$ cat config.mk
export PLATFORM = asap7
export DESIGN_NAME = output_backprop
export DESIGN_NICKNAME = d
export VERILOG_FILES = /design/src/rtl/output_backprop.sv
export SDC_FILE = /design/constraint.sdc
export NUM_CORES = 1
export LEC_CHECK = 0
export BUFFER_PORTS_ARGS = -buffer_cell BUFx4_ASAP7_75t_R
export CAP_MARGIN = 40
export CORE_ASPECT_RATIO = 0.6
export CORE_MARGIN = 2
export CORE_UTILIZATION = 55
export CORNER = WC
export DETAILED_ROUTE_END_ITERATION = 6
export GPL_TIMING_DRIVEN = 0
export PLACE_DENSITY = 0.83
export SLEW_MARGIN = 20
export SYNTH_ARGS = -nofsm -noshare
export SYNTH_HDL_FRONTEND = slang
export SYNTH_SLANG_ARGS = --single-unit
$ cat constraint.sdc
# times in ps, capacitances in fF
create_clock -name clk_i -period 2380 [get_ports clk_i]
set_input_delay 119 -clock clk_i [delete_from_list [all_inputs] [get_ports clk_i]]
set_output_delay 119 -clock clk_i [all_outputs]
set_load 3 [all_outputs]
$ cat src/rtl/output_backprop.sv
// Output-layer weight update for a two-input linear neuron: err, gradients,
// learning-rate step and saturating write-back of both weights.
//
// Ports:
//   clk_i, rst_i        clock, asynchronous active-low reset
//   start_i             request one pass (taken only in IDLE)
//   target_i            unsigned integer target
//   predicted_i         forward-pass sum of x*w, FRAC_W fraction bits
//   x0_i, x1_i          unsigned integer activations
//   w0_i, w1_i          current weights, unsigned 1.FRAC_W
//   lr_shift_i          learning rate as a right-shift amount
//   busy_o, done_o      pass in progress / one-cycle result strobe
//   w0_o, w1_o          updated weights (registered)
//   err_o               signed error of the last pass (registered)
//   sat_o               a weight clipped in the last pass
module output_backprop #(
    parameter int FRAC_W = 7
) (
    input  logic        clk_i,
    input  logic        rst_i,
    input  logic        start_i,
    input  logic [3:0]  target_i,
    input  logic [20:0] predicted_i,
    input  logic [9:0]  x0_i,
    input  logic [9:0]  x1_i,
    input  logic [7:0]  w0_i,
    input  logic [7:0]  w1_i,
    input  logic [3:0]  lr_shift_i,
    output logic        busy_o,
    output logic        done_o,
    output logic [7:0]  w0_o,
    output logic [7:0]  w1_o,
    output logic [21:0] err_o,
    output logic        sat_o
);

    typedef enum logic [2:0] {
        IDLE,
        ERR,
        G0,
        U0,
        G1,
        U1,
        DONE
    } state_t;

    localparam logic [4:0] FRAC_SH = 5'(FRAC_W);

    state_t state;

    // Operands captured when a pass is accepted
    logic [3:0]  tgt_q;
    logic [20:0] pred_q;
    logic [9:0]  x0_q;
    logic [9:0]  x1_q;
    logic [7:0]  w0_q;
    logic [7:0]  w1_q;
    logic [3:0]  lr_q;

    // Pipeline of intermediate results
    logic signed [21:0] err_q;
    logic signed [32:0] grad_q;
    logic [7:0]         nw0_q;
    logic               sat0_q;

    // Error: prediction minus target aligned to the prediction's fraction
    logic [21:0]        tgt_scaled;
    logic signed [21:0] err_calc;

    assign tgt_scaled = 22'(tgt_q) << FRAC_W;
    assign err_calc   = $signed(22'(pred_q) - tgt_scaled);

    // Single multiplier, operand chosen by the gradient state in flight
    logic [9:0]         x_sel;
    logic signed [10:0] mul_op;
    logic signed [32:0] prod;

    assign x_sel  = (state == G1) ? x1_q : x0_q;
    assign mul_op = $signed({1'b0, x_sel});
    assign prod   = 33'(err_q) * 33'(mul_op);

    // The gradient still carries the error's fraction bits, so the
    // step is scaled down by FRAC_W on top of the learning-rate shift.
    logic [4:0]         shamt;
    logic signed [32:0] step;
    logic [7:0]         w_cur;
    logic signed [33:0] w_new;

    assign shamt = 5'(lr_q) + FRAC_SH;
    assign step  = grad_q >>> shamt;
    assign w_cur = (state == U1) ? w1_q : w0_q;
    assign w_new = $signed({26'd0, w_cur}) - 34'(step);

    // Clamp to the unsigned weight range and flag any clip
    logic [7:0] w_sat;
    logic       clip;

    always_comb begin
        w_sat = w_new[7:0];
        clip  = 1'b0;
        if (w_new < 34'sd0) begin
            w_sat = 8'd0;
            clip  = 1'b1;
        end else if (w_new > 34'sd255) begin
            w_sat = 8'd255;
            clip  = 1'b1;
        end
    end

    always_ff @(posedge clk_i or negedge rst_i) begin
        if (!rst_i) begin
            state  <= IDLE;
            tgt_q  <= '0;
            pred_q <= '0;
            x0_q   <= '0;
            x1_q   <= '0;
            w0_q   <= '0;
            w1_q   <= '0;
            lr_q   <= '0;
            err_q  <= '0;
            grad_q <= '0;
            nw0_q  <= '0;
            sat0_q <= 1'b0;
            busy_o <= 1'b0;
            done_o <= 1'b0;
            w0_o   <= '0;
            w1_o   <= '0;
            err_o  <= '0;
            sat_o  <= 1'b0;
        end else begin
            unique case (state)
                IDLE: begin
                    done_o <= 1'b0;
                    if (start_i) begin
                        tgt_q  <= target_i;
                        pred_q <= predicted_i;
                        x0_q   <= x0_i;
                        x1_q   <= x1_i;
                        w0_q   <= w0_i;
                        w1_q   <= w1_i;
                        lr_q   <= lr_shift_i;
                        busy_o <= 1'b1;
                        state  <= ERR;
                    end
                end
                ERR: begin
                    err_q <= err_calc;
                    state <= G0;
                end
                G0: begin
                    grad_q <= prod;
                    state  <= U0;
                end
                U0: begin
                    nw0_q  <= w_sat;
                    sat0_q <= clip;
                    state  <= G1;
                end
                G1: begin
                    grad_q <= prod;
                    state  <= U1;
                end
                U1: begin
                    w0_o   <= nw0_q;
                    w1_o   <= w_sat;
                    err_o  <= err_q;
                    sat_o  <= sat0_q | clip;
                    busy_o <= 1'b0;
                    done_o <= 1'b1;
                    state  <= DONE;
                end
                DONE: begin
                    done_o <= 1'b0;
                    state  <= IDLE;
                end
                default: begin
                    busy_o <= 1'b0;
                    done_o <= 1'b0;
                    state  <= IDLE;
                end
            endcase
        end
    end

endmodule

$ cat asap7_excerpts/config.mk
# Some lines of asap7/config.mk
# A value set with ?= is a default, which the design's own settings replace.
export DONT_USE_CELLS          = *x1p*_ASAP7* *xp*_ASAP7*
export DONT_USE_CELLS          += SDF* ICG*
export MIN_ROUTING_LAYER       ?= M2
export MIN_CLK_ROUTING_LAYER   ?= M4
export MAX_ROUTING_LAYER       ?= M7
$ cat asap7_excerpts/tech.lef
# Some lines of asap7/lef/asap7_tech_1x_201209.lef
LAYER M2
  TYPE ROUTING ;
  DIRECTION HORIZONTAL ;
  WIDTH 0.018 ;
  PITCH 0.045 0.036 ;
END M2
LAYER M3
  TYPE ROUTING ;
  DIRECTION VERTICAL ;
  PITCH 0.036 ;
  WIDTH 0.018 ;
END M3
LAYER M4
  TYPE ROUTING ;
  DIRECTION HORIZONTAL ;
  PITCH 0.048 ;
  WIDTH 0.024 ;
END M4
LAYER M5
  TYPE ROUTING ;
  DIRECTION VERTICAL ;
  PITCH 0.048 ;
  WIDTH 0.024 ;
END M5
LAYER M6
  TYPE ROUTING ;
  DIRECTION HORIZONTAL ;
  PITCH 0.064 ;
  WIDTH 0.032 ;
END M6
LAYER M7
  TYPE ROUTING ;
  DIRECTION VERTICAL ;
  PITCH 0.064 ;
  WIDTH 0.032 ;
  TYPE ROUTING ;
  DIRECTION VERTICAL ;
END M7
# Some lines of asap7/lef/asap7sc7p5t_28_R_1x_220121a.lef
SITE asap7sc7p5t
  CLASS CORE ;
  SIZE 0.054 BY 0.270 ;
END asap7sc7p5t
$ cat asap7_excerpts/setRC.tcl
# Some lines of asap7/setRC.tcl
# kohm/um and fF/um, for estimates until the routed wires are extracted.
set_layer_rc -layer M2 -resistance 4.62311E-02 -capacitance 1.84542E-01
set_layer_rc -layer M3 -resistance 3.63251E-02 -capacitance 1.53955E-01
set_layer_rc -layer M4 -resistance 2.03083E-02 -capacitance 1.89434E-01
set_layer_rc -layer M5 -resistance 1.93005E-02 -capacitance 1.71593E-01
set_layer_rc -layer M6 -resistance 1.18619E-02 -capacitance 1.76146E-01
set_layer_rc -layer M7 -resistance 1.25311E-02 -capacitance 1.47030E-01
set_wire_rc -signal -resistance 3.23151E-02 -capacitance 1.73323E-01
set_wire_rc -clock -resistance 5.13971E-02 -capacitance 1.44549E-01
$ cat asap7_excerpts/cells.lib
/* Parts of the Liberty data used for synthesis and timing (excerpt, values as in the source).
   Cells: for some kinds of gate, the type with the most instances after synthesis of the first run.
   Some cells of the worst setup path after synthesis of the first run are included. Some of that
   path's arcs have their delay table, with only the index points near the path's slews and loads.
   Of an arc's conditions, only those that set its delay on the path are kept. Units and nominal
   conditions, the same in each file, are given once. Everything else is left out. */
/* asap7/lib/NLDM/asap7sc7p5t_AO_RVT_SS_nldm_211120.lib.gz */
library (asap7sc7p5t_AO_RVT_SS_nldm_211120) {
  delay_model : table_lookup;
  capacitive_load_unit (1,ff);
  leakage_power_unit : "1pW";
  time_unit : "1ps";
  voltage_unit : "1V";
  nom_temperature : 100;
  nom_voltage : 0.63;
  operating_conditions (PVT_0P63V_100C) {
    process : 1;
    temperature : 100;
    voltage : 0.63;
  }
  lu_table_template (delay_template_7x7_x1) {
    variable_1 : input_net_transition;
    variable_2 : total_output_net_capacitance;
  }
  cell (AO211x2_ASAP7_75t_R) {
    area : 0.23328;
    pin (Y) {
      direction : output;
      function : "(A1 * A2) + (B) + (C)";
      timing () {
        related_pin : "B";
        timing_sense : positive_unate;
        timing_type : combinational;
        when : "(A1 * !A2 * !C)";
        cell_fall (delay_template_7x7_x1) {
          index_1 ("20, 40");
          index_2 ("1.44, 2.88");
          values ( \
            "39.3848, 44.6761", \
            "43.812, 49.0911" \
          );
        }
      }
    }
    pin (A1) {
      direction : input;
      capacitance : 0.843544;
      rise_capacitance : 0.834482;
      fall_capacitance : 0.843544;
    }
    pin (A2) {
      direction : input;
      capacitance : 0.793978;
      rise_capacitance : 0.789468;
      fall_capacitance : 0.793978;
    }
    pin (B) {
      direction : input;
      capacitance : 0.768002;
      rise_capacitance : 0.759513;
      fall_capacitance : 0.768002;
    }
    pin (C) {
      direction : input;
      capacitance : 0.807729;
      rise_capacitance : 0.807729;
      fall_capacitance : 0.805662;
    }
  }
}
/* asap7/lib/NLDM/asap7sc7p5t_INVBUF_RVT_SS_nldm_220122.lib.gz */
library (asap7sc7p5t_INVBUF_RVT_SS_nldm_211120) {
  lu_table_template (delay_template_7x7_x1) {
    variable_1 : input_net_transition;
    variable_2 : total_output_net_capacitance;
  }
  cell (INVx1_ASAP7_75t_R) {
    area : 0.04374;
    leakage_power () {
      value : 707.158;
    }
    pin (Y) {
      direction : output;
      function : "!A";
      timing () {
        related_pin : "A";
        timing_sense : negative_unate;
        timing_type : combinational;
        cell_rise (delay_template_7x7_x1) {
          index_1 ("40, 80");
          index_2 ("1.44, 2.88, 5.76");
          values ( \
            "26.8262, 36.9058, 55.3468", \
            "36.0015, 49.924, 70.5385" \
          );
        }
      }
    }
    pin (A) {
      direction : input;
      capacitance : 0.578766;
      rise_capacitance : 0.578766;
      fall_capacitance : 0.578112;
    }
  }
}
/* asap7/lib/NLDM/asap7sc7p5t_SEQ_RVT_SS_nldm_220123.lib */
library (asap7sc7p5t_SEQ_RVT_SS_nldm_220123) {
  cell (DFFASRHQNx1_ASAP7_75t_R) {
    area : 0.37908;
    leakage_power () {
      value : 4004.39;
    }
    pin (QN) {
      direction : output;
      function : "IQN";
    }
    pin (CLK) {
      direction : input;
      capacitance : 0.433982;
      rise_capacitance : 0.433982;
      fall_capacitance : 0.433396;
    }
    pin (D) {
      direction : input;
      capacitance : 0.527811;
      rise_capacitance : 0.527811;
      fall_capacitance : 0.521693;
    }
    pin (RESETN) {
      direction : input;
      capacitance : 0.704025;
      rise_capacitance : 0.704025;
      fall_capacitance : 0.701066;
    }
    pin (SETN) {
      direction : input;
      capacitance : 1.02641;
      rise_capacitance : 1.02641;
      fall_capacitance : 1.0259;
    }
    ff (IQN,IQNN) {
      clear : "!SETN";
      clocked_on : "CLK";
      next_state : "!D";
      preset : "!RESETN";
    }
  }
}
/* asap7/lib/NLDM/asap7sc7p5t_SIMPLE_RVT_SS_nldm_211120.lib.gz */
library (asap7sc7p5t_SIMPLE_RVT_SS_nldm_211120) {
  lu_table_template (delay_template_7x7_x1) {
    variable_1 : input_net_transition;
    variable_2 : total_output_net_capacitance;
  }
  cell (AND3x1_ASAP7_75t_R) {
    area : 0.08748;
    pin (Y) {
      direction : output;
      function : "(A * B * C)";
      timing () {
        related_pin : "A";
        timing_sense : positive_unate;
        timing_type : combinational;
        cell_fall (delay_template_7x7_x1) {
          index_1 ("10, 20");
          index_2 ("1.44, 2.88, 5.76");
          values ( \
            "26.0418, 33.3103, 47.3759", \
            "29.5653, 36.8528, 50.918" \
          );
        }
      }
    }
    pin (A) {
      direction : input;
      capacitance : 0.548668;
      rise_capacitance : 0.547046;
      fall_capacitance : 0.548668;
    }
    pin (B) {
      direction : input;
      capacitance : 0.511133;
      rise_capacitance : 0.511133;
      fall_capacitance : 0.501984;
    }
    pin (C) {
      direction : input;
      capacitance : 0.510343;
      rise_capacitance : 0.510343;
      fall_capacitance : 0.499426;
    }
  }
  cell (FAx1_ASAP7_75t_R) {
    area : 0.20412;
    leakage_power () {
      value : 2874.07;
    }
    pin (CON) {
      direction : output;
      function : "(!A * !B) + (!A * !CI) + (!B * !CI)";
    }
    pin (SN) {
      direction : output;
      function : "(A * B * !CI) + (A * !B * CI) + (!A * B * CI) + (!A * !B * !CI)";
    }
    pin (A) {
      direction : input;
      capacitance : 1.68142;
      rise_capacitance : 1.68142;
      fall_capacitance : 1.67812;
    }
    pin (B) {
      direction : input;
      capacitance : 1.83977;
      rise_capacitance : 1.83875;
      fall_capacitance : 1.83977;
    }
    pin (CI) {
      direction : input;
      capacitance : 1.3961;
      rise_capacitance : 1.3915;
      fall_capacitance : 1.3961;
    }
  }
  cell (MAJx2_ASAP7_75t_R) {
    area : 0.13122;
    pin (Y) {
      direction : output;
      function : "(A * B) + (A * C) + (B * C)";
      timing () {
        related_pin : "C";
        timing_sense : positive_unate;
        timing_type : combinational;
        when : "(!A * B)";
        cell_fall (delay_template_7x7_x1) {
          index_1 ("5, 10, 20");
          index_2 ("1.44, 2.88, 5.76");
          values ( \
            "40.892, 46.3358, 55.2101", \
            "42.5983, 48.054, 56.9269", \
            "45.5792, 51.0205, 59.9099" \
          );
        }
      }
    }
    pin (A) {
      direction : input;
      capacitance : 0.55588;
      rise_capacitance : 0.555594;
      fall_capacitance : 0.55588;
    }
    pin (B) {
      direction : input;
      capacitance : 1.04623;
      rise_capacitance : 1.03783;
      fall_capacitance : 1.04623;
    }
    pin (C) {
      direction : input;
      capacitance : 0.882621;
      rise_capacitance : 0.882621;
      fall_capacitance : 0.880914;
    }
  }
  cell (NOR2x1_ASAP7_75t_R) {
    area : 0.08748;
    leakage_power () {
      value : 1352.53;
    }
    pin (Y) {
      direction : output;
      function : "(!A * !B)";
      timing () {
        related_pin : "B";
        timing_sense : negative_unate;
        timing_type : combinational;
        cell_fall (delay_template_7x7_x1) {
          index_1 ("20, 40, 80");
          index_2 ("1.44, 2.88");
          values ( \
            "19.281, 26.4083", \
            "25.8017, 33.9297", \
            "35.2207, 46.3748" \
          );
        }
      }
    }
    pin (A) {
      direction : input;
      capacitance : 0.940205;
      rise_capacitance : 0.913092;
      fall_capacitance : 0.940205;
    }
    pin (B) {
      direction : input;
      capacitance : 0.955654;
      rise_capacitance : 0.955654;
      fall_capacitance : 0.953931;
    }
  }
}
# --- The excerpt's cells in the synthesized netlist of the first run ---
synth_cells_by_type:
  columns: ["cell", "count", "total_area_um2"]
  rows:
  - ["INVx1", 395, 17.277]
  - ["NOR2x1", 238, 20.820]
  - ["FAx1", 184, 37.558]
  - ["DFFASRHQNx1", 168, 63.685]
  - ["AND3x1", 57, 4.986]
  - ["MAJx2", 45, 5.905]
  - ["AO211x2", 8, 1.866]
  - ["other types (36)", 1118, 116.159]
  - ["total", 2213, 268.257]

# --- Slew, load and delay along the worst setup path after synthesis of the first run ---
# Ideal clock, no wire load.
synth_path_start:
  path_type: "reg2reg"
  launch_clk_at_ps: 0.0
synth_arcs:
  columns: ["cell", "pins", "edge_in_out", "input_slew_ps", "fanout", "load_fF", "arc_delay_ps"]
  rows:
  - ["DFFASRHQNx1", "CLK to QN", "rise to fall", 0.0, 5, 3.01, 102.9]
  - ["INVx1", "A to Y", "fall to rise", 61.3, 4, 2.16, 37.8]
  - ["BUFx2", "A to Y", "rise to rise", 46.3, 10, 6.77, 56.6]
  - ["AND2x2", "A to Y", "rise to rise", 53.7, 8, 4.61, 51.6]
  - ["AND3x1", "C to Y", "rise to rise", 40.8, 1, 0.53, 39.8]
  - ["AO21x1", "B to Y", "rise to rise", 18.1, 5, 2.96, 39.2]
  - ["BUFx2", "A to Y", "rise to rise", 48.5, 8, 5.15, 51.9]
  - ["BUFx2", "A to Y", "rise to rise", 42.6, 10, 7.65, 58.5]
  - ["BUFx2", "A to Y", "rise to rise", 59.7, 10, 9.56, 69.1]
  - ["NOR2x1", "B to Y", "rise to fall", 73.3, 1, 1.84, 36.6]
  - ["FAx1", "B to CON", "fall to rise", 37.9, 1, 0.58, 38.8]
  - ["FAx1", "CON to SN", "rise to fall", 54.1, 1, 0.58, 25.5]
  - ["(+5 left out)", null, null, null, null, null, null]
  - ["FAx1", "CI to SN", "rise to fall", 29.5, 5, 4.02, 163.6]
  - ["AND2x2", "B to Y", "fall to fall", 125.9, 1, 0.78, 58.4]
  - ["OA221x2", "B1 to Y", "fall to fall", 17.2, 2, 1.24, 49.9]
  - ["AO211x2", "B to Y", "fall to fall", 21.3, 1, 0.55, 36.4]
  - ["AND3x1", "A to Y", "fall to fall", 12.3, 3, 1.77, 28.5]
  - ["OA211x2", "A1 to Y", "fall to fall", 22.5, 3, 2.17, 55.9]
  - ["OA21x2", "A1 to Y", "fall to fall", 28.2, 3, 2.33, 45.1]
  - ["OA21x2", "A2 to Y", "fall to fall", 22.4, 2, 1.29, 40.4]
  - ["OA21x2", "A1 to Y", "fall to fall", 17.1, 1, 0.88, 37.2]
  - ["MAJx2", "C to Y", "fall to fall", 15.1, 1, 0.77, 41.6]
  - ["XNOR2x2", "B to Y", "fall to rise", 18.2, 1, 0.54, 43.0]
  - ["OA21x2", "A2 to Y", "rise to rise", 13.6, 1, 0.53, 28.7]
synth_path_end:
  t_arrival_ps: 1508.1
  required_time_ps: 2345.9
  slack_ps: 837.8

==> impl_metrics.env, run 1 <==
export IMPL_synth_area_leaders="DFFASRHQNx1 (24%), FAx1 (14%), NOR2x1 (7.8%)"
export IMPL_ys_seq_area_share_pct=23.7
export IMPL_clock_latency_ps=121
export IMPL_postCtsSetupBuffers=0
export IMPL_clk_pin_slew_ps=21
export IMPL_cts_tree="done"
export IMPL_synth_area_um2=268
export IMPL_cp_start_kind="flip-flop"
export IMPL_via_per_inst=7.59
export IMPL_ys_flop_type="DFFASRHQNx1"
export IMPL_syn_area_per_cell_um2=0.121
export IMPL_ys_ff_latch=168
export IMPL_tightest_slew_ps=231
export IMPL_ys_types=43
export IMPL_hold_buffers=0
export IMPL_ant_nets=0
export IMPL_grt_pass1_vias=18800
export IMPL_grt_overflow_total=0
export IMPL_final_common_cell="INVx1"
export IMPL_finalSetupViolations=0
export IMPL_slowest_stage="FAx1"
export IMPL_place_gp_congestion=0.643
export IMPL_synthArstFlopShare_pct=100
export IMPL_rows=62
export IMPL_clock_skew_ps=11.8
export IMPL_dieArea_um2=686
export IMPL_worst_setup_path_end_kind="flip-flop"
export IMPL_antennaDiodeCount=0
export IMPL_fin_crit_sh_pct=73.3
export IMPL_post_dp_hpwl_um=5290
export IMPL_die_y_um=21.1
export IMPL_crit_fanout=10
export IMPL_fill_cells=2383
export IMPL_htree_levels=4
export IMPL_status="finished clean"
export IMPL_crit_arrival_ps=1829
export IMPL_cts_buffers=17
export IMPL_stdcell_area_um2=301
export IMPL_grt_pass1_wl_um=10000
export IMPL_die_w_um=32.5
export IMPL_min_period_ps=1745
export IMPL_core_area_um2=476
export IMPL_dpl_instance_area_um2=292
export IMPL_multi_input_area_um2=176
export IMPL_port_buffers=108
export IMPL_wl_per_cell_um=2.39
export IMPL_relSlewSlack_pct=27.8
export IMPL_num_io_pins=109
export IMPL_required_ps=2465
export IMPL_cts_resized=0
export IMPL_syn_inst=2213
export IMPL_clock_fmax_mhz=573
export IMPL_worstSetupPathType="reg2reg"
export IMPL_firstDrtPassIters=4
export IMPL_ys_warn_count=1
export IMPL_track_usage_pct=11.2
export IMPL_yosysTopAreaCell="DFFASRHQNx1"
export IMPL_drive_above_1_share_pct=35.5
export IMPL_final_cell_mix="INVx1 (395), NOR2x1 (238), FAx1 (184)"
export IMPL_initial_core_util_pct=56.3
export IMPL_drv_slew=0
export IMPL_hold_viol_final=0
export IMPL_nNetsFinal=2766
export IMPL_area_growth_pct=12.1
export IMPL_grt_start_max_net_pins=68
export IMPL_synth_top_area_share_pct=23.7
export IMPL_clock_sinks=168
export IMPL_clock_root_buffer="BUFx8"
export IMPL_via_count=20400
export IMPL_seqCellArea_um2=63.7
export IMPL_min_path_type="in2async"
export IMPL_rsz0062_at_grt="false"
export IMPL_drc=0
export IMPL_clock_path_buffers=2
export IMPL_drt_iter0_drc=600
export IMPL_wirelength_um=6410
export IMPL_max_stage_delay_ps=180
export IMPL_tns_ps=0
export IMPL_cap_violations=0
## final cells by class
cell class | count | share of cell area (%)
repair buffers | 115 | 4.20
plain buffers | 152 | 3.82
well taps | 156 | 1.51
tie cells | 168 | 2.44
clock inverters | 12 | 0.781
multi-input cells | 1496 | 58.4
inverters | 396 | 5.76
clock buffers | 19 | 1.88
flip-flops and latches | 168 | 21.2
## synth_stat cells (8+ instances only)
library cell  count
DFFASRHQNx1     168
BUFx3            15
OA211x2          88
FAx1            184
OAI21x1          10
NAND2x1         100
AO211x2           8
AO21x1          127
OR2x2           141
XOR2x2           59
OA31x2            9
OR3x1            81
OR4x1            24
XNOR2x2          72
NOR2x1          238
AOI21x1          29
MAJx2            45
AND4x1           19
AND2x2           60
AND3x1           57
BUFx2           134
OA21x2           98
INVx1           395
## cell families (layout without fill, tap and decap cells)
logic type      Yosys count  in the layout  synth area share, %
simple gates            734            734                 24.4
xor+xnor                131            131                 7.83
buf+inv                 548            694                 10.7
fa+ha+maj               229            229                 16.2
flops                   168            168                 23.7
compound gates          402            402                 17.0
other cells               1            168               0.0163
## worst max-delay path, delay by kind of cell (launching register included)
kind	cells	cell delay [ps]
buffers and inverters	7	389
DFF	1	118
adders and majority gates	5	458
AOI/OAI and AO/OA	8	369
and+or+nand+nor	5	243
xor gates and xnor gates	2	118
## worst paths after layout
check	startpoint	endpoint	slack [ps]	cells after the start
hold reg to reg	grad_q[5]	grad_q[5]	99	1
min in group clk_i	w0_i[4]	w0_q[4]	38	2
max in group asynchronous	rst_i	err_q[21]	2129	4
hold / removal	rst_i	w0_o[6]	27	2
setup reg to reg	state[2]	grad_q[30]	635	27
setup / recovery	state[2]	grad_q[30]	635	27
## metrics by stage
step	util [%]	std cells	setup slack (ps)	hold WS, ps
6_report	63.1	2682	635	27.2
5_1_grt	63.1	2682	574	25.6
4_1_cts	63.0	2677	653	0.568
3_5_place_dp	61.3	2646	669	96.3
3_3_place_gp	61.1	2644	698	93.0
2_1_floorplan	-	2380	838	78.5
## flip-flops by register name, indices dropped and copies added, names as in the netlist, 10 cells and up
| signal | count |
|---|---|
| err_q | 22 |
| x0_q | 10 |
| pred_q | 21 |
| x1_q | 10 |
| grad_q | 28 |
| err_o | 22 |
## metal layers
metal | vias to the layer above | wire (um) | global-route usage, %
M7 | - | 0 | 0
M6 | 0 | 17 | 0
M5 | 25 | 124 | 1.68
M4 | 164 | 1330 | 6.01
M3 | 2072 | 2820 | 19.9
M2 | 11100 | 2120 | 27.5
M1 | 7015 | - | -
Power of run 1 is left out: the tool's default activity adds up to more than one toggle a clock period on the data nets, which glitch-free logic cannot reach.
==> run 2: changes to the inputs <==
--- a/config.mk
+++ b/config.mk
@@ -5,6 +5,7 @@
 export SDC_FILE = /design/constraint.sdc
 export NUM_CORES = 1
 export LEC_CHECK = 0
+export ABC_AREA = 1
 export BUFFER_PORTS_ARGS = -buffer_cell BUFx4_ASAP7_75t_R
 export CAP_MARGIN = 40
 export CORE_ASPECT_RATIO = 0.6
@@ -13,7 +14,7 @@
 export CORNER = WC
 export DETAILED_ROUTE_END_ITERATION = 6
 export GPL_TIMING_DRIVEN = 0
-export PLACE_DENSITY = 0.83
+export PLACE_DENSITY = 0.86
 export SLEW_MARGIN = 20
 export SYNTH_ARGS = -nofsm -noshare
 export SYNTH_HDL_FRONTEND = slang
==> constraint.sdc (replaced) <==
# times in ps, capacitances in fF
create_clock -name clk_i -period 1444 [get_ports clk_i]
set_input_delay 72.2 -clock clk_i [delete_from_list [all_inputs] [get_ports clk_i]]
set_output_delay 72.2 -clock clk_i [all_outputs]
set_load 3 [all_outputs]
==> run 2 against run 1 <==
Against the previous run: design area rose by 3.5%; via count increased by 2.8%; global-route usage increased by 0.37 points; cell count increased by 7.4%; utilization is 2.1 points higher; critical path type unchanged; register-to-register slack got worse by 600 ps; critical endpoint is now grad_q[26]; synthesized cell count increased by 4.2%; die area grew 0.39%; critical path depth shrank 1; first-iteration DRC count decreased by 5.8%.
==> impl_metrics.env, run 2 <==
export IMPL_via_per_inst=7.26
export IMPL_crit_fanout=10
export IMPL_rows=62
export IMPL_synth_common_cells="INVx1 (476), NOR2x1 (384), AO21x1 (256), FAx1 (184), DFFASRHQNx1 (172)"
export IMPL_grt_overflow_total=0
export IMPL_clock_skew_ps=19.3
export IMPL_area_growth_pct=15.5
export IMPL_grt_pass1_wl_um=10300
export IMPL_die_y_um=21.1
export IMPL_clock_fmax_mhz=709
export IMPL_nNetsFinal=2964
export IMPL_syn_inst=2306
export IMPL_clock_root_buffer="BUFx8"
export IMPL_critPathMostFrequentCell="FAx1"
export IMPL_wirelength_um=6660
export IMPL_synth_area_um2=269
export IMPL_tightest_slew_ps=170
export IMPL_largest_reg_flops=32
export IMPL_clock_sinks=172
export IMPL_wl_per_cell_um=2.31
export IMPL_slowest_stage="FAx1"
export IMPL_syn_area_per_cell_um2=0.117
export IMPL_tns_ps=0
export IMPL_largest_registers="grad_q (32), err_o (22), err_q (22)"
export IMPL_clock_latency_ps=127
export IMPL_dr_wl_m3_um=3040
export IMPL_rsz0062_at_grt="true"
export IMPL_die_w_um=32.6
export IMPL_firstDrtPassIters=4
export IMPL_initial_core_util_pct=56.5
export IMPL_hold_viol_final=0
export IMPL_grt_start_max_net_pins=71
export IMPL_worstSetupPathType="reg2reg"
export IMPL_ys_warn_count=1
export IMPL_core_area_um2=477
export IMPL_drv_slew=0
export IMPL_drive_above_1_share_pct=26.6
export IMPL_htree_levels=4
export IMPL_min_path_type="in2reg"
export IMPL_place_gp_congestion=0.645
export IMPL_synth_top_area_share_pct=24.2
export IMPL_max_stage_delay_ps=107
export IMPL_dieArea_um2=689
export IMPL_drt_iter0_drc=565
export IMPL_min_period_ps=1410
export IMPL_cts_buffers=17
export IMPL_ys_flop_type="DFFASRHQNx1"
export IMPL_hold_path_depth=3
export IMPL_final_cell_mix="INVx1 (473), NOR2x1 (381), AO21x1 (255)"
export IMPL_cp_start_kind="flip-flop"
export IMPL_final_common_cell="INVx1"
export IMPL_r2r_cells=26
export IMPL_relSlewSlack_pct=46.8
export IMPL_worst_setup_path_end_kind="flip-flop"
export IMPL_cts_tree="done"
export IMPL_fin_crit_sh_pct=97.7
export IMPL_synth_most_common_cell="INVx1"
export IMPL_clk_pin_slew_ps=23
export IMPL_synth_area_leaders="DFFASRHQNx1 (24%), FAx1 (14%), NOR2x1 (12%)"
export IMPL_status="finished clean"
export IMPL_antennaDiodeCount=0
export IMPL_post_dp_hpwl_um=5420
export IMPL_track_usage_pct=11.5
export IMPL_port_buffers=108
export IMPL_grt_pass1_vias=19400
export IMPL_regMostFlops="grad_q"
export IMPL_required_ps=1525
export IMPL_drc=0
export IMPL_via_count=20900
export IMPL_ant_nets=0
export IMPL_num_io_pins=109
export IMPL_finalSetupViolations=0
export IMPL_yosysTopAreaCell="DFFASRHQNx1"
export IMPL_clock_path_buffers=2
export IMPL_synthArstFlopShare_pct=100
export IMPL_wl_m2_um=2120
export IMPL_ys_types=44
export IMPL_crit_arrival_ps=1491
export IMPL_cap_violations=0
export IMPL_wl_m4_um=1370
export IMPL_ys_ff_latch=172
export IMPL_ys_seq_area_share_pct=24.2
## run 2: cell types whose count changed in the layout (fill, tap and decap cells not counted), sizes merged, moves of 84 or more
cell / previous run / this run
AND2: 61 / 167
OR2: 141 / 4
INV: 403 / 495
NOR2: 238 / 391
OA211: 88 / 4
AO21: 127 / 256
## run 2: cell families (layout without fill, tap and decap cells)
kind of cell	count (synthesis)	after routing	synth area share [%]
and+or+nand+nor	748	748	25.4
adders and majority gates	185	185	14.0
xor gates and xnor gates	105	105	6.25
DFF	172	172	24.2
buffers and inverters	603	851	11.4
AOI/OAI and AO/OA	492	492	18.7
other	1	172	0.0162
## run 2: cell type report
| cell class | instances | area [um^2] |
|---|---|---|
| inverter | 489 | 21.7 |
| timing repair buffer | 220 | 20.6 |
| tie | 172 | 7.52 |
| fill | 2160 | 166 |
| multi-input combinational | 1530 | 174 |
| sequential | 172 | 65.2 |
| clock inverter | 13 | 3.03 |
| buffer | 110 | 9.21 |
| tap | 156 | 4.55 |
| clock buffer | 19 | 5.66 |
## run 2: stage by stage
| step | util, % | hold slack [ps] | worst slack (ps) | std cells | cell area, um^2 |
|---|---|---|---|---|---|
| 2_1_floorplan | - | 44.0 | 8.50 | 2477 | 277 |
| 3_3_place_gp | 61.3 | 80.4 | -176 | 2741 | 293 |
| 3_5_place_dp | 61.6 | 83.1 | -182 | 2747 | 294 |
| 4_1_cts | 64.8 | 1.75 | 6.35 | 2861 | 309 |
| 5_1_grt | 65.2 | 8.44 | -15.1 | 2881 | 311 |
| 6_report | 65.2 | 13.1 | 33.9 | 2881 | 311 |
## run 2: routing by layer
layer / global-route usage, % / share of wire [%] / vias to the layer above
M7: 0.0162 / 0 / -
M6: 0.0176 / 0.090 / 0
M5: 1.87 / 2.0 / 8
M4: 5.82 / 21 / 161
M3: 21.4 / 46 / 2152
M2: 27.6 / 32 / 11400
M1: - / - / 7238
## run 2: repair_timing
item,in CTS,in global routing
hold endpoints to repair,119,0
pin swaps,11,18
endpoints found under the setup margin,18,11
hold buffers,69,0
setup buffers,16,21
gates cloned,0,0
## run 2: critical path, delay by kind of cell (launching register included)
kind                     cells  cell delay, ps
adder cells (fa/ha/maj)      5             425
AO/OA/AOI/OAI                6             288
buffers and inverters        8             278
AND/OR/NAND/NOR              5             160
XOR/XNOR                     2             113
flip-flops                   1              91
## run 2: worst paths after layout
kind / startpoint / to / slack, ps
setup / recovery: state[2] / grad_q[26] / 34
hold / removal: predicted_i[7] / pred_q[7] / 13
setup reg to reg: state[2] / grad_q[26] / 34
hold reg to reg: sat0_q / sat0_q / 83
max in group asynchronous: rst_i / err_o[13] / 1339
min in group asynchronous: rst_i / x1_q[9] / 24
Power of run 2 is left out for the same reason.
==> run 3: changes to the inputs <==
--- a/config.mk
+++ b/config.mk
@@ -6,15 +6,15 @@
 export NUM_CORES = 1
 export LEC_CHECK = 0
 export ABC_AREA = 1
-export BUFFER_PORTS_ARGS = -buffer_cell BUFx4_ASAP7_75t_R
 export CAP_MARGIN = 40
 export CORE_ASPECT_RATIO = 0.6
 export CORE_MARGIN = 2
 export CORE_UTILIZATION = 55
 export CORNER = WC
 export DETAILED_ROUTE_END_ITERATION = 6
+export DONT_BUFFER_PORTS = 1
 export GPL_TIMING_DRIVEN = 0
-export PLACE_DENSITY = 0.86
+export PLACE_DENSITY = 0.81
 export SLEW_MARGIN = 20
 export SYNTH_ARGS = -nofsm -noshare
 export SYNTH_HDL_FRONTEND = slang
==> constraint.sdc (replaced) <==
# times in ps, capacitances in fF
create_clock -name clk_i -period 1700 [get_ports clk_i]
set_input_delay 85 -clock clk_i [delete_from_list [all_inputs] [get_ports clk_i]]
set_output_delay 85 -clock clk_i [all_outputs]
set_load 3 [all_outputs]
==> run 3 against run 2 <==
Against the previous run: global-route usage shrank 0.14 points; die area did not move; register-to-register slack better by 63 ps; clock skew decreased by 0.57 ps; sequential share of layout area increased by 0.69 points; fmax fell by 12%; design area shrank 3.2%; first-iteration DRC count shrank 5.1%; critical path depth did not move; utilization decreased by 2.1 points; routed wire length fell by 1.9%; worst setup slack improved by 63 ps.
==> impl_metrics.env, run 3 (synthesis results as in run 2) <==
export IMPL_clk_pin_slew_ps=24
export IMPL_rows=62
export IMPL_hold_viol_final=0
export IMPL_wirelength_um=6540
export IMPL_worst_setup_path_end_kind="flip-flop"
export IMPL_min_period_ps=1603
export IMPL_rsz0062_at_grt="false"
export IMPL_port_buffers=0
export IMPL_crit_arrival_ps=1680
export IMPL_clock_path_buffers=2
export IMPL_drive_above_1_share_pct=24.3
export IMPL_worstSetupPathType="reg2reg"
export IMPL_via_per_inst=7.33
export IMPL_grt_overflow_total=0
export IMPL_regMostFlops="grad_q"
export IMPL_wl_per_cell_um=2.33
export IMPL_required_ps=1777
export IMPL_crit_fanout=10
export IMPL_num_io_pins=109
export IMPL_clock_root_buffer="BUFx8"
export IMPL_place_gp_congestion=0.643
export IMPL_finalSetupViolations=0
export IMPL_clock_skew_ps=18.7
export IMPL_htree_levels=4
export IMPL_post_dp_hpwl_um=5310
export IMPL_firstDrtPassIters=4
export IMPL_die_y_um=21.1
export IMPL_via_count=20600
export IMPL_ant_nets=0
export IMPL_wl_m2_um=2130
export IMPL_die_w_um=32.6
export IMPL_grt_pass1_vias=18900
export IMPL_cts_buffers=17
export IMPL_drv_slew=0
export IMPL_track_usage_pct=11.4
export IMPL_grt_start_max_net_pins=173
export IMPL_clock_sinks=172
export IMPL_final_cell_mix="INVx1 (476), NOR2x1 (384), AO21x1 (256)"
export IMPL_drc=0
export IMPL_antennaDiodeCount=0
export IMPL_dieArea_um2=689
export IMPL_cts_tree="done"
export IMPL_status="finished clean"
export IMPL_tns_ps=0
export IMPL_grt_pass1_wl_um=10200
export IMPL_cap_violations=0
export IMPL_final_common_cell="INVx1"
export IMPL_area_growth_pct=11.8
export IMPL_clock_fmax_mhz=624
export IMPL_drt_iter0_drc=536
export IMPL_dr_wl_m3_um=2960
export IMPL_min_path_type="in2reg"
export IMPL_core_area_um2=477
export IMPL_tightest_slew_ps=210
export IMPL_nNetsFinal=2892
export IMPL_largest_registers="grad_q (32), err_o (22), err_q (22)"
export IMPL_wl_m4_um=1350
export IMPL_cp_start_kind="flip-flop"
export IMPL_initial_core_util_pct=56.5
export IMPL_largest_reg_flops=32
export IMPL_clock_latency_ps=125
export IMPL_fin_crit_sh_pct=94.3
export IMPL_relSlewSlack_pct=34.4
[run 3: cell types whose count changed in the layout (fill, tap and decap cells not counted), moves of 2 or more]
cell / delta
NOR2x2: -3
INVx1: +3
NOR2x1: +3
BUFx4f: -5
BUFx6f: -4
BUFx2: +57
INVx8: +2
BUFx4: -107
BUFx3: -12
BUFx8: -3
[run 3: metrics by stage]
stage	cells	worst slack, ps	hold WS [ps]	instance area (um^2)	utilization [%]
after floorplan	2477	265	56.8	277	-
after global placement	2633	77.6	71.8	282	59.0
after detailed placement	2637	63.0	70.7	282	59.1
after CTS	2802	38.7	13.5	300	62.9
after global routing	2809	39.7	12.0	301	63.1
final	2809	97.4	15.3	301	63.1
[run 3: critical path: stages (launching register included)]
cell and delay (ps):
DFFASRHQNx1 121, NAND2x1 50, NOR2x1 53, INVx1 92, OAI21x1 65, BUFx2 77
BUFx2 71, NAND2x1 39, FAx1 96, FAx1 83, INVx1 30, FAx1 62
INVx1 30, FAx1 66, INVx1 31, FAx1 105, XOR2x2 80, AND2x2 32
AO221x1 49, AO21x1 50, AND3x1 63, AND3x1 45, OR2x2 31, AND3x1 41
AOI21x1 22, XOR2x2 45, OAI21x1 18
[run 3: routing by layer]
layer	vias to the layer above	share of wire (%)	track usage, %
M1	7098	-	-
M2	11300	33	27.7
M3	2089	45	21.1
M4	147	21	5.96
M5	6	1.4	1.22
M6	0	0.061	0
M7	-	0	0
[run 3: path summary, 6_finish.rpt]
| check | cells after the start | slack (ps) | from | end |
|---|---|---|---|---|
| worst max-delay path | 26 | 97 | state[1] | grad_q[32] |
| worst min-delay path | 3 | 15 | predicted_i[9] | pred_q[9] |
| max in group asynchronous | 4 | 1509 | rst_i | err_q[17] |
| worst max register to register | 26 | 97 | state[1] | grad_q[32] |
| min in group asynchronous | 3 | 19 | rst_i | nw0_q[3] |
| worst min register to register | 1 | 81 | sat0_q | sat0_q |
[run 3: area by class of cell]
cell class / instances / area, um^2
clock inverters: 14 / 2.68
well taps: 156 / 4.55
repair buffers: 144 / 11.5
clock buffers: 18 / 5.51
multi-input cells: 1530 / 173
tie cells: 172 / 7.52
inverters: 489 / 21.7
flip-flops and latches: 172 / 65.2
plain buffers: 114 / 9.13
fillers: 2269 / 176
[run 3: repair_timing]
item,in CTS,in global routing
endpoints found under the setup margin,0,1
setup buffers,0,2
endpoints found under the hold margin,238,49
hold buffers,133,3
Power of run 3 is left out for the same reason.
